--- src/rtl/canny_pkg.sv ---
// Shared types and width helpers for the Canny front-end blocks.
package canny_pkg;

    typedef enum logic [2:0] {
        IDLE,
        ACTIVE,
        GAP,
        FLUSH,
        DONE
    } state_t;

    // Bits needed to index 0..n-1.
    function automatic int idx_w(input int n);
        return (n > 1) ? $clog2(n) : 1;
    endfunction

    // Bits needed to count 0..n inclusive.
    function automatic int cnt_w(input int n);
        return $clog2(n + 1);
    endfunction

endpackage

--- src/rtl/sig_delay.sv ---
// Fixed-depth register pipeline with asynchronous active-low reset.
module sig_delay #(
    parameter int WIDTH = 1,
    parameter int DEPTH = 1
) (
    input  logic             clk,
    input  logic             rst_n,
    input  logic [WIDTH-1:0] din,
    output logic [WIDTH-1:0] dout
);

    genvar gi;
    generate
        for (gi = 0; gi < DEPTH; gi++) begin : g_stage
            logic [WIDTH-1:0] q_reg;
            if (gi == 0) begin : g_first
                always_ff @(posedge clk or negedge rst_n) begin
                    if (!rst_n) q_reg <= '0;
                    else        q_reg <= din;
                end
            end else begin : g_next
                always_ff @(posedge clk or negedge rst_n) begin
                    if (!rst_n) q_reg <= '0;
                    else        q_reg <= g_stage[gi-1].q_reg;
                end
            end
        end
    endgenerate

    assign dout = g_stage[DEPTH-1].q_reg;

endmodule

--- src/rtl/matrix_window_ctrl.sv ---
// Frame sequencer in front of the 3x3 generator: forwards pixels, injects a padding
// line after the last row, and emits window-centre coordinates aligned with the matrix.
module matrix_window_ctrl
    import canny_pkg::*;
#(
    parameter int                    DATA_WIDTH = 8,
    parameter int                    IMG_WIDTH  = 640,
    parameter int                    IMG_HEIGHT = 480,
    parameter logic [DATA_WIDTH-1:0] PAD_VALUE  = '0,
    parameter int                    FLUSH_GAP  = 16
) (
    input  logic                         clk,
    input  logic                         rst_n,
    input  logic                         in_vsync,
    input  logic                         in_href,
    input  logic                         in_clken,
    input  logic [DATA_WIDTH-1:0]        in_y,
    output logic                         out_vsync,
    output logic                         out_href,
    output logic                         out_clken,
    output logic [DATA_WIDTH-1:0]        out_y,
    output logic                         win_valid,
    output logic                         win_edge,
    output logic [idx_w(IMG_HEIGHT)-1:0] cen_row,
    output logic [idx_w(IMG_WIDTH)-1:0]  cen_col,
    output logic                         busy,
    output logic                         frame_done,
    output logic                         err_ovf
);

    localparam int CW = cnt_w(IMG_WIDTH);
    localparam int RW = cnt_w(IMG_HEIGHT);
    localparam int XW = idx_w(IMG_WIDTH);
    localparam int YW = idx_w(IMG_HEIGHT);
    localparam int GW = cnt_w(FLUSH_GAP);

    state_t                state_reg, state_next;
    logic [CW-1:0]         col_reg, col_next;
    logic [RW-1:0]         row_reg, row_next, row_inc;
    logic [GW-1:0]         gap_reg, gap_next;
    logic [XW-1:0]         fcnt_reg, fcnt_next;
    logic                  vsync_d_reg, href_d_reg;
    logic                  err_reg, err_next;
    logic                  ovs_reg, ovs_next, ohref_reg, ohref_next, oclk_reg, oclk_next;
    logic [DATA_WIDTH-1:0] oy_reg, oy_next;
    logic [RW-1:0]         pix_row_reg, pix_row_next;
    logic [XW-1:0]         pix_col_reg, pix_col_next;
    logic                  done_reg;
    logic                  vs_rise, vs_fall, href_fall, last_line, ovf_pix;

    assign vs_rise   = in_vsync & ~vsync_d_reg;
    assign vs_fall   = ~in_vsync & vsync_d_reg;
    assign href_fall = ~in_href & href_d_reg;
    assign row_inc   = row_reg + RW'(1);
    assign last_line = href_fall && (row_inc == RW'(IMG_HEIGHT));
    assign ovf_pix   = in_clken && (col_reg == CW'(IMG_WIDTH));

    always_ff @(posedge clk or negedge rst_n) begin
        if (!rst_n) state_reg <= IDLE;
        else        state_reg <= state_next;
    end

    always_comb begin
        state_next = state_reg;
        case (state_reg)
            IDLE:    if (vs_rise) state_next = ACTIVE;
            ACTIVE:  if (last_line || vs_fall) state_next = GAP;
            GAP:     if (gap_reg == GW'(FLUSH_GAP - 1)) state_next = FLUSH;
            FLUSH:   if (fcnt_reg == XW'(IMG_WIDTH - 1)) state_next = DONE;
            DONE:    state_next = IDLE;
            default: state_next = IDLE;
        endcase
    end

    always_comb begin
        col_next     = col_reg;
        row_next     = row_reg;
        gap_next     = gap_reg;
        fcnt_next    = fcnt_reg;
        err_next     = err_reg;
        ovs_next     = 1'b0;
        ohref_next   = 1'b0;
        oclk_next    = 1'b0;
        oy_next      = '0;
        pix_row_next = '0;
        pix_col_next = '0;
        case (state_reg)
            IDLE: begin
                if (vs_rise) begin
                    col_next  = '0;
                    row_next  = '0;
                    gap_next  = '0;
                    fcnt_next = '0;
                    err_next  = 1'b0;
                end
            end
            ACTIVE: begin
                ovs_next     = in_vsync;
                ohref_next   = in_href;
                oclk_next    = in_clken & ~ovf_pix;
                oy_next      = in_y;
                pix_row_next = row_reg;
                pix_col_next = col_reg[XW-1:0];
                if (ovf_pix) err_next = 1'b1;
                if (in_clken && in_href && col_reg != CW'(IMG_WIDTH)) col_next = col_reg + CW'(1);
                if (href_fall) begin
                    row_next = row_inc;
                    col_next = '0;
                end
                // A vsync drop that coincides with the final line ending is a complete frame.
                if (vs_fall && !last_line) err_next = 1'b1;
            end
            GAP: begin
                ovs_next = 1'b1;
                gap_next = gap_reg + GW'(1);
                if (in_href) err_next = 1'b1;
            end
            FLUSH: begin
                ovs_next     = 1'b1;
                ohref_next   = 1'b1;
                oclk_next    = 1'b1;
                oy_next      = PAD_VALUE;
                pix_row_next = RW'(IMG_HEIGHT);
                pix_col_next = fcnt_reg;
                fcnt_next    = fcnt_reg + XW'(1);
                if (in_href) err_next = 1'b1;
            end
            default: ;
        endcase
    end

    always_ff @(posedge clk or negedge rst_n) begin
        if (!rst_n) begin
            col_reg     <= '0;
            row_reg     <= '0;
            gap_reg     <= '0;
            fcnt_reg    <= '0;
            vsync_d_reg <= 1'b0;
            href_d_reg  <= 1'b0;
            err_reg     <= 1'b0;
            ovs_reg     <= 1'b0;
            ohref_reg   <= 1'b0;
            oclk_reg    <= 1'b0;
            oy_reg      <= '0;
            pix_row_reg <= '0;
            pix_col_reg <= '0;
            done_reg    <= 1'b0;
        end else begin
            col_reg     <= col_next;
            row_reg     <= row_next;
            gap_reg     <= gap_next;
            fcnt_reg    <= fcnt_next;
            vsync_d_reg <= in_vsync;
            href_d_reg  <= in_href;
            err_reg     <= err_next;
            ovs_reg     <= ovs_next;
            ohref_reg   <= ohref_next;
            oclk_reg    <= oclk_next;
            oy_reg      <= oy_next;
            pix_row_reg <= pix_row_next;
            pix_col_reg <= pix_col_next;
            done_reg    <= (state_reg == DONE);
        end
    end

    // The window centred one row up and one column left of the pixel now entering the generator.
    logic          pre_valid, pre_edge;
    logic [YW-1:0] pre_row;
    logic [XW-1:0] pre_col;

    always_comb begin
        pre_valid = oclk_reg && (pix_row_reg != '0) && (pix_col_reg != '0);
        pre_row   = '0;
        pre_col   = '0;
        pre_edge  = 1'b0;
        if (pre_valid) begin
            pre_row  = YW'(pix_row_reg - RW'(1));
            pre_col  = pix_col_reg - XW'(1);
            pre_edge = (pre_row == '0) || (pre_row == YW'(IMG_HEIGHT - 1)) ||
                       (pre_col == '0) || (pre_col == XW'(IMG_WIDTH - 2));
        end
    end

    logic [YW+XW+1:0] win_bus;

    sig_delay #(
        .WIDTH (YW + XW + 2),
        .DEPTH (2)
    ) u_win_delay (
        .clk   (clk),
        .rst_n (rst_n),
        .din   ({pre_valid, pre_edge, pre_row, pre_col}),
        .dout  (win_bus)
    );

    assign {win_valid, win_edge, cen_row, cen_col} = win_bus;

    assign out_vsync  = ovs_reg;
    assign out_href   = ohref_reg;
    assign out_clken  = oclk_reg;
    assign out_y      = oy_reg;
    assign busy       = (state_reg != IDLE);
    assign frame_done = done_reg;
    assign err_ovf    = err_reg;

endmodule
--- config.mk ---
export PLATFORM = asap7
export DESIGN_NAME = matrix_window_ctrl
export DESIGN_NICKNAME = d
export VERILOG_FILES = /design/src/rtl/canny_pkg.sv /design/src/rtl/sig_delay.sv /design/src/rtl/matrix_window_ctrl.sv
export SDC_FILE = /design/constraint.sdc
export NUM_CORES = 1
export LEC_CHECK = 0
export ABC_AREA = 1
export BUFFER_PORTS_ARGS = -buffer_cell BUFx4_ASAP7_75t_R
export CORE_MARGIN = 1.5
export CORE_UTILIZATION = 40
export CORNER = BC
export DETAILED_ROUTE_END_ITERATION = 8
export GPL_ROUTABILITY_DRIVEN = 0
export PLACE_DENSITY = 0.62
export SLEW_MARGIN = 20
export SYNTH_ARGS = -nofsm -noshare
export SYNTH_HDL_FRONTEND = slang
export SYNTH_HIERARCHICAL = 1
export SYNTH_MINIMUM_KEEP_SIZE = 0
export SYNTH_SLANG_ARGS = --single-unit
export TNS_END_PERCENT = 100
--- constraint.sdc ---
# times in ps, capacitances in fF
create_clock -name clk -period 650 [get_ports clk]
set_input_delay 97.5 -clock clk [delete_from_list [all_inputs] [get_ports clk]]
set_output_delay 97.5 -clock clk [all_outputs]
set_load 10 [all_outputs]
# Word level (Yosys, flattened, before mapping)
# Index checks and enable logic that the tools add are counted.
# classes
n_mux	29
eq_ne	19
reduce_logical	29
n_addsub	6
bitwise_logic	8
# op_table
op	n
one-hot mux 10 bit (2 select lines)	3
2-to-1 mux 10 bit	4
one-hot mux 9 bit (2 select lines)	2
== test 10 bit (second input constant)	3
2-to-1 mux 9 bit	3
adder 10 x 1 -> 10 bit (second input constant)	2
== test 9 bit (second input constant)	2
2-to-1 mux 3 bit	4
one-hot mux 3 bit (4 select lines)	1
logical NOT 10 bit	1
inequality test 10 bit (second input constant)	1
inequality test 2 bit (second input constant)	5
one-hot mux 5 bit (2 select lines)	1
nonzero test 10 bit	1
subtractor 10 x 1 -> 10 bit (second input constant)	1
adder 9 x 1 -> 9 bit (second input constant)	1
logical NOT 9 bit	1
nonzero test 9 bit	1
subtractor 9 x 1 -> 9 bit (second input constant)	1
2-to-1 mux 8 bit	1
AND reduction 4 bit	2
logical AND 1 bit	7
== test 3 x 2 -> 1 bit (second input constant)	2
inequality test 3 bit (second input constant)	2
other kinds (19)	39
# totals
output_inout_bits	35
ff_bits	113
word_cells	108

# Longest topological paths before layout
# Gate-level depths: netlist (run 1).
# logic_depth
ltp_word	7
depth_mapped	11
mapped_depth_nobuf	10

# Cells and area by module
# The synthesis (run 1) kept the hierarchy.
# modules_own_cells
module	area_per_inst_um2	cells_per_inst	n_inst
matrix_window_ctrl	61.207	457	1
sig_delay	19.027	85	1

# Worst setup path after synthesis (run 1)
# No wires, ideal clock.
# synth_path
path_type	input port to flip-flop
startpoint	input port in_vsync
endpoint	register row_reg[2]
required_ps	635.1
path_buffers	0
setup_slack_ps	409.3
setup_ps	14.9
t_arrival_ps	225.8
stages	8
cell_sequence	NAND2x1 -> INVx1 -> NAND2x1 -> NAND2x1 -> NAND2x1 -> NOR2x2 -> NAND2x1 -> AND3x1
# synth_via
elab_chain_cells	3
# synth_lines
item	line_no	source
start: declaration	matrix_window_ctrl.sv:14	input logic in_vsync,
AND 1 bit	matrix_window_ctrl.sv:51	assign vs_rise = in_vsync & ~vsync_d_reg;
inequality test 2 bit (no source line)	--	
AND reduction 3 bit (no source line)	--	
end signal: assignment	matrix_window_ctrl.sv:150	row_reg <= row_next;
end: declaration	matrix_window_ctrl.sv:39	logic [RW-1:0] row_reg, row_next, row_inc;
# Every way passes these cells.
# A chain may end at the register's enable or synchronous reset.

# Final worst setup path (run 1)
# layout_path
startpoint	register state_reg[1]
endpoint	output port busy
# layout_via
elab_chain_cells	1
# layout_lines
item	line_no	source
start: declaration	matrix_window_ctrl.sv:37	state_t state_reg, state_next;
start signal: assignment	matrix_window_ctrl.sv:60	else state_reg <= state_next;
nonzero test 3 bit	matrix_window_ctrl.sv:202	assign busy = (state_reg != IDLE);
end: declaration	matrix_window_ctrl.sv:26	output logic busy,
# Every way passes these cells.

==> flow_summary.toml, run 1 <==
[clock_tree]
clockBufferDepth = 2
cts.clk_slew.worst_paths_ps = 10
cts_tree = "built"
numCtsBuffers = 17
htreeDepth = 4
post_cts.repair.setup_buffers = 0
ctsHoldBuffers = 0
cts_resized = 0
root_buffer = "BUFx4"
insertion_delay_ps = 65
clock_sink_count = 113

[drt]
ant_nets = 0
vias = 4841
firstDrtPassIters = 3
drt-total-wl_mm = 1.29
drtIter0Drc = 123
drcViolationCount = 0
wl_per_cell_um = 1.55
viasPerCell = 5.85

[floorplanning]
core_um2 = 199
die_h_um = 17.2
row_count = 52
dieArea_um2 = 295
dieWidth_um = 17.2
initial_core_util = 0.404
ios = 48

[global_route]
grt_util_m3 = 0.111
grt_pass1_vias = 4643
gr-usage-m4 = 0.0205
grt.m2_usage = 0.123
grt-ovfl-total = 0
grt_usage = 0.0560
grt_pass1_wl_mm = 2.18
grt_most_used_layer = "M2"
grt_start_max_net_pins = 114

[power]
pwr-share-clk = 0.278
peakVddDrop_v = 0.00259
power.net_switching_uw = 506
combinationalPowerShare = 0.432
seq_power_share = 0.290
power.internal_uw = 687
power_density_nw_per_um2 = 12200
switching_share = 0.424
p_leak_uw = 0.0456

[setup_path]
cp.required_ps = 553
worstReg2RegStart = "state_reg[2]"
startpoint_type = "flop"
timing.reg2reg.setup_slack_ps = 372
rr_worst_depth = 7
slowest_stage = "DFFASRHQNx1"
crit_path_max_incr_delay_ps = 86
crit_path_end_kind = "output port"
crit_fanout = 19
path_cells = "INVx3, NOR2x2, INVx1, BUFx4"
r2r-end = "fcnt_reg[8]"
criticalPathCategory = "reg2out"
arrival_ps = 234

[synthesis]
ys_seq_area_frac = 0.534
syn-cell-area_um2 = 80.2
synth.distinct_cells = 31
ys_ff_latch = 113
synth_warnings = 33
async_flop_share = 1.00
avgSynthCellArea_um2 = 0.148
ys.flop_type = "DFFASRHQNx1"
synth_cells = 542

[timing]
hold_viol = 0
setup_slack_ps = 318
fin_crit_sh = 0.511
fin_worst_skew_ps = 7.99
rsz0062_at_grt = "no"
max-slew-margin-rel = 0.635
worst_pin_slew_ps = 117
timing.fmax_mhz = 3010
min_period_ps = 332
finalMaxSlewViolations = 0
setup_viol = 0
setup_tns_ps = 0

[job]
cap_violations = 0

[layout]
fin_util = 0.494
layout.nets = 724
diodes = 0
final_layout_size_suffix_gt1_frac = 0.245
syn_to_final_growth_pct = 22.2

[place]
io_buffers = 47
pre_cts_slack_ps = 375
dp_hpwl_um = 961

[hold_path]
worstHoldStart = "u_win_delay/g_stage[0].q_reg[8]"
min_to = "u_win_delay/dout[8]"
hold_path_class = "reg2reg"
whs_path_depth = 1

[outcome]
status = "completed"
## routing by layer
layer / up-vias / wire (um)
M7: - / 0
M6: 0 / 0
M5: 0 / 35
M4: 37 / 86
M3: 180 / 655
M2: 2707 / 507
M1: 1917 / -
## metrics by stage
stage,cell area [um^2],cells,total power [uW],hold slack (ps)
3_3_place_gp,92.0,794,862,34.3
6_report,98.1,827,1190,31.9
3_5_place_dp,92.0,794,868,34.5
2_1_floorplan,85.1,653,787,34.3
5_1_grt,98.1,827,1240,31.8
4_1_cts,97.4,825,1200,32.2
## placed cells by master (no fill, tap or decap), types with 2 or more instances in the layout
master       count
NOR2x2           5
BUFx16f          2
AND3x1          23
BUFx12           4
NOR2x1          48
NAND3x1          8
BUFx4           48
OA21x2          14
AO32x1          17
NAND2x2          4
TIEHIx1        113
INVx1           83
AO21x1          27
OAI22x1          2
AND2x2          17
OR4x1            3
XOR2x2           7
INVx3           47
DFFASRHQNx1    113
OAI21x1         14
BUFx8            4
NOR3x1           5
NAND2x1         57
OR2x2            2
BUFx10          16
AO22x1           3
INVx2            3
AND4x1           4
AOI21x1         24
## power groups by stage
stage                     logic [uW]  clock network, uW  registers, uW
after floorplan                  450                  0            337
after global placement           512                  0            350
after detailed placement         516                  0            352
after CTS                        517                335            347
after global routing             539                345            351
final                            516                331            346
## critical path: cells and delay by family, from the launching register on
family,cells,cell delay (ps)
flip-flops,1,86
buffers and inverters,3,63
AND/OR/NAND/NOR,1,18
## area by class of cell
type / count / area (um^2)
clock buffers: 25 / 5.00
clock inverters: 6 / 0.481
fillers: 1007 / 101
inverters: 129 / 6.94
multi-input cells: 288 / 29.4
flip-flops and latches: 113 / 42.8
well taps: 104 / 3.03
tie cells: 113 / 4.94
repair buffers: 49 / 5.44
## cell families after synthesis
kind of cell	after synthesis	synth area share
other cells	2	0.00109
simple gates	179	0.215
flops	113	0.534
compound gates	102	0.137
xor+xnor	7	0.0140
buf+inv	139	0.0985
## synth_stat cells, drive strengths merged, types with 3 or more instances
cell / instances / share of area
BUF: 10 / 0.012
OAI21: 14 / 0.020
INV: 129 / 0.086
OR4: 3 / 0.0038
DFFASRHQN: 113 / 0.53
NOR3: 5 / 0.010
AO21: 27 / 0.029
NAND3: 8 / 0.016
AOI21: 24 / 0.035
AO22: 3 / 0.0049
AND2: 17 / 0.019
NOR2: 53 / 0.061
XOR2: 7 / 0.014
AND3: 24 / 0.026
AO32: 17 / 0.025
AND4: 4 / 0.0051
OA21: 14 / 0.018
NAND2: 61 / 0.069
## how the worst max path moves through the flow
stage	from	endpoint	slack [ps]	cells past startpoint
6_report	state_reg[1]	busy	318	4
5_1_grt	state_reg[1]	busy	307	4
4_1_cts	state_reg[1]	busy	319	4
3_5_place_dp	in_vsync	row_reg[2]	375	9
3_3_place_gp	in_vsync	col_reg[5]	379	9
2_1_floorplan	in_vsync	row_reg[2]	409	8
Note: power is estimated with default switching activity, not from simulation.
==> inputs of run 2 (changes only) <==
--- a/config.mk
+++ b/config.mk
@@ -12,7 +12,7 @@
 export CORNER = BC
 export DETAILED_ROUTE_END_ITERATION = 8
 export GPL_ROUTABILITY_DRIVEN = 0
-export PLACE_DENSITY = 0.62
+export PLACE_DENSITY = 0.64
 export SLEW_MARGIN = 20
 export SYNTH_ARGS = -nofsm -noshare
 export SYNTH_HDL_FRONTEND = slang
==> constraint.sdc (replaced) <==
# times in ps, capacitances in fF
create_clock -name clk -period 300 [get_ports clk]
set_input_delay 45 -clock clk [delete_from_list [all_inputs] [get_ports clk]]
set_output_delay 45 -clock clk [all_outputs]
set_load 10 [all_outputs]
==> run 2 against run 1 <==
Compared with the run above:
- setup slack got worse by 270 ps
- hold slack lost 24 ps
- clock skew shrank 4.3 ps
- power is 110% higher
- critical endpoint is now col_reg[5]
- highest routed layer unchanged
==> flow_summary.toml, run 2 (synthesis results as in run 1) <==
[clock_tree]
cts.clk_slew.worst_paths_ps = 11
numCtsBuffers = 17
post_cts.repair.setup_buffers = 0
cts_resized = 0
ctsHoldBuffers = 12
cts_tree = "built"
root_buffer = "BUFx4"
clock_sink_count = 113
htreeDepth = 4
clockBufferDepth = 2
insertion_delay_ps = 61

[setup_path]
criticalPathCategory = "reg2reg"
crit_path_end_kind = "flop"
crit_path_max_incr_delay_ps = 54
crit_family = "buffers and inverters"
path_cells = "INVx1, AND3x2, INVx2, NAND2x1, AOI21x1, INVx2, OA21x2, OAI21x1"
crit_fanout = 14
slowest_stage = "DFFASRHQNx1"
crit_buf_inv = 3
critical_path.most_common_cell = "INVx2"
arrival_ps = 308
cp.required_ps = 353
startpoint_type = "flop"

[timing]
min_period_ps = 255
fin_crit_sh = 0.850
setup_viol = 0
rsz0062_at_grt = "no"
max-slew-margin-rel = 0.713
setup_tns_ps = 0
hold_viol = 0
fin_worst_skew_ps = 3.67
hold_ws_ps = 7.93
worst_pin_slew_ps = 91.9
timing.fmax_mhz = 3920
finalMaxSlewViolations = 0

[global_route]
grt_start_max_net_pins = 62
grt_pass1_wl_mm = 2.19
grt_usage = 0.0559
grt-ovfl-total = 0
grt_pass1_vias = 4766

[floorplanning]
die_h_um = 17.2
dieWidth_um = 17.2
core_um2 = 199
row_count = 52
ios = 48
initial_core_util = 0.404
dieArea_um2 = 295

[layout]
layout.nets = 741
final_layout_size_suffix_gt1_frac = 0.263
final_cell_mix = "DFFASRHQNx1, TIEHIx1, INVx1"
fillCellCount = 982
diodes = 0
syn_to_final_growth_pct = 22.8

[drt]
wl_m4_um = 103
vias = 4919
drt-total-wl_mm = 1.29
wl_m3_um = 676
firstDrtPassIters = 3
wl_m2_um = 477
ant_nets = 0
drcViolationCount = 0
drtIter0Drc = 109
viasPerCell = 5.82
wl_per_cell_um = 1.53

[place]
dp_hpwl_mm = 1.01
io_buffers = 47

[power]
peakVddDrop_v = 0.00632
power_density_nw_per_um2 = 25800
p_leak_uw = 0.0455

[hold_path]
hold_path_class = "in2reg"

[outcome]
status = "completed"

[job]
cap_violations = 0
-- run 2: power by group --
group	internal [uW]	total (uW)	switching (uW)
logic	404	1140	731
clock network	410	668	258
registers	614	738	123
total	1430	2540	1110
-- run 2: metal layers --
metal  vias up  share of wire  track usage
M1        1952              -            -
M2        2696           0.37        0.119
M3         229           0.52        0.117
M4          42          0.080       0.0205
M5           0          0.025       0.0156
M6           0              0            0
M7           -              0            0
-- run 2: per-stage QoR --
| stage | setup slack, ps | util | std cells | instance area, um^2 | total power, uW |
|---|---|---|---|---|---|
| floorplan | 81.2 | - | 653 | 85.1 | 1700 |
| global placement | 58.9 | 0.465 | 798 | 92.4 | 1870 |
| detailed placement | 51.0 | 0.465 | 798 | 92.4 | 1880 |
| CTS | 47.3 | 0.495 | 842 | 98.3 | 2560 |
| global route | 34.8 | 0.496 | 845 | 98.6 | 2630 |
| finish | 45.1 | 0.496 | 845 | 98.6 | 2540 |
-- run 2: cell type report --
cell class	count	area, um^2	share of cell area
Clock buffer	22	4.21	0.0428
Clock inverter	10	0.889	0.00902
Inverter	129	6.94	0.0704
Multi-Input combinational cell	288	29.4	0.298
Sequential cell	113	42.8	0.435
Tap cell	104	3.03	0.0308
Tie cell	113	4.94	0.0501
Timing Repair Buffer	66	6.30	0.0639
-- run 2: final timing paths --
kind	startpoint	end	slack, ps	depth (start not counted)
max	state_reg[0]	col_reg[5]	45	8
min	in_clken	out_clken	8	2
min reg2reg	u_win_delay/g_stage[0].q_reg[5]	u_win_delay/dout[5]	31	1
min in group asynchronous	rst_n	out_y[7]	11	3
max in group asynchronous	rst_n	u_win_delay/dout[9]	220	4
max reg2reg	state_reg[0]	col_reg[5]	45	8
-- run 2: worst reg2reg max path, stage delays in order (launching register included) --
cell and delay (ps):
DFFASRHQNx1 54, INVx1 32, AND3x2 44, INVx2 21
NAND2x1 22, AOI21x1 28, INVx2 19, OA21x2 21
OAI21x1 8
==> inputs of run 3 (changes only) <==
==> constraint.sdc (replaced) <==
# times in ps, capacitances in fF
create_clock -name clk -period 210 [get_ports clk]
set_input_delay 31.5 -clock clk [delete_from_list [all_inputs] [get_ports clk]]
set_output_delay 31.5 -clock clk [all_outputs]
set_load 10 [all_outputs]
==> run 3 against run 2 <==
Compared with the run above:
- the run now ends with negative setup slack unresolved
- hold slack worse by 5.9 ps
- combinational power up 61%
- largest power group unchanged
- setup slack worse by 47 ps
- die area unchanged
- non-clock buffer count up 49
- critical endpoint is now busy
- largest cell class unchanged
- flip-flop and latch count unchanged
- core utilization up 2.2 points
- clock skew down 0.16 ps
- clock power up 38%
- register-to-register slack worse by 46 ps
- final area up 4.5%
==> flow_summary.toml, run 3 (synthesis results as in run 1) <==
[layout]
fin_util = 0.518
syn_to_final_growth_pct = 28.3
final_cell_mix = "DFFASRHQNx1, TIEHIx1, INVx1"
diodes = 0
finish.instance_area_um2 = 103
final_layout_size_suffix_gt1_frac = 0.313
layout.nets = 790

[global_route]
grt_usage = 0.0585
grt_pass1_vias = 4858
grt_start_max_net_pins = 54
grt-ovfl-total = 0
grt_pass1_wl_mm = 2.26

[setup_path]
criticalPathCategory = "reg2out"
crit_fanout = 4
crit_path_end_kind = "output port"
startpoint_type = "flop"
arrival_ps = 181
cp.required_ps = 179

[clock_tree]
numCtsBuffers = 17
clock_sink_count = 113
root_buffer = "BUFx4"
cts.clk_slew.worst_paths_ps = 12
insertion_delay_ps = 62
clockBufferDepth = 2
cts_tree = "built"
htreeDepth = 4

[timing]
hold_viol = 0
fin_crit_sh = 1.01
rsz0062_at_grt = "yes"
fin_worst_skew_ps = 3.51
min_period_ps = 212
setup_slack_ps = -2.08
setup_viol = 2
hold_ws_ps = 1.99
worst_pin_slew_ps = 139
timing.fmax_mhz = 4720
finalMaxSlewViolations = 0
max-slew-margin-rel = 0.565

[drt]
wl_per_cell_um = 1.53
drcViolationCount = 0
ant_nets = 0
viasPerCell = 5.78
vias = 5164
drtIter0Drc = 123
drt-total-wl_mm = 1.37
firstDrtPassIters = 3

[power]
power.total_uw = 3800
p_leak_uw = 0.0501
power_density_nw_per_um2 = 36900
peakVddDrop_v = 0.00942

[place]
io_buffers = 47
place_area_um2 = 95.1
dp_hpwl_mm = 1.05

[floorplanning]
ios = 48
dieArea_um2 = 295
dieWidth_um = 17.2
initial_core_util = 0.404
die_h_um = 17.2
core_um2 = 199
row_count = 52

[outcome]
status = "finished with violations"
violations = "negative setup slack"

[hold_path]
hold_path_class = "in2reg"

[job]
cap_violations = 0
-- run 3: changes by cell type in the layout (fill, tap and decap cells not counted), moves of 2 or more --
cell and delta:
BUFx12 -3, BUFx2 +7, BUFx3 +36, BUFx6f +5, BUFx8 +2, INVx5 +4
-- run 3: per-stage QoR --
step                      cells  setup TNS (ps)  worst slack, ps
after CTS                   891           -2.47            -2.41
final                       894           -2.65            -2.08
after detailed placement    828           -7.86            -2.05
after floorplan             653           -48.2            -5.13
after global routing        894           -54.9            -7.34
after global placement      828               0             1.34
-- run 3: layout make-up --
cell class | count | area, um^2
clock buffer | 19 | 3.72
clock inverter | 13 | 1.21
tie | 113 | 4.94
sequential | 113 | 42.8
timing repair buffer | 115 | 10.7
fill | 965 | 95.7
tap | 104 | 3.03
inverter | 129 | 6.97
multi-input combinational | 288 | 29.5
-- run 3: worst max-delay path, stage by stage (launching register included) --
cell         delay, ps
DFFASRHQNx1         53
NAND2x2             19
NOR2x2              11
BUFx6f              14
INVx3                5
BUFx6f              15
-- run 3: timing repair --
action,in CTS,in global routing
hold buffers,24,0
pin swaps,3,7
setup endpoints to repair,16,24
setup buffers,7,3
hold endpoints to repair,65,0
cloned,0,0
gates resized for setup,5,1
-- run 3: power by group --
group / internal, uW / switching, uW
clock: 532 / 389
sequential: 878 / 164
combinational: 731 / 1100
total: 2140 / 1660
-- run 3: path summary, 6_finish.rpt --
kind | start | to | slack (ps) | depth (start not counted)
worst max-delay path | state_reg[2] | busy | -2 | 5
worst min-delay path | in_vsync | out_vsync | 2 | 3
worst max register to register | state_reg[2] | col_reg[5] | -0.6 | 8
worst min register to register | u_win_delay/g_stage[0].q_reg[18] | u_win_delay/dout[18] | 32 | 1
max in group asynchronous | rst_n | row_reg[6] | 135 | 4
min in group asynchronous | rst_n | out_vsync | 6 | 3
-- run 3: metal layers --
metal,wire [um],global-route usage,up-vias
M2,505,0.123,2862
M4,107,0.0246,39
M6,0,0,0
M5,41,0.0186,0
M1,-,-,2050
M7,0,0,-
M3,711,0.120,213
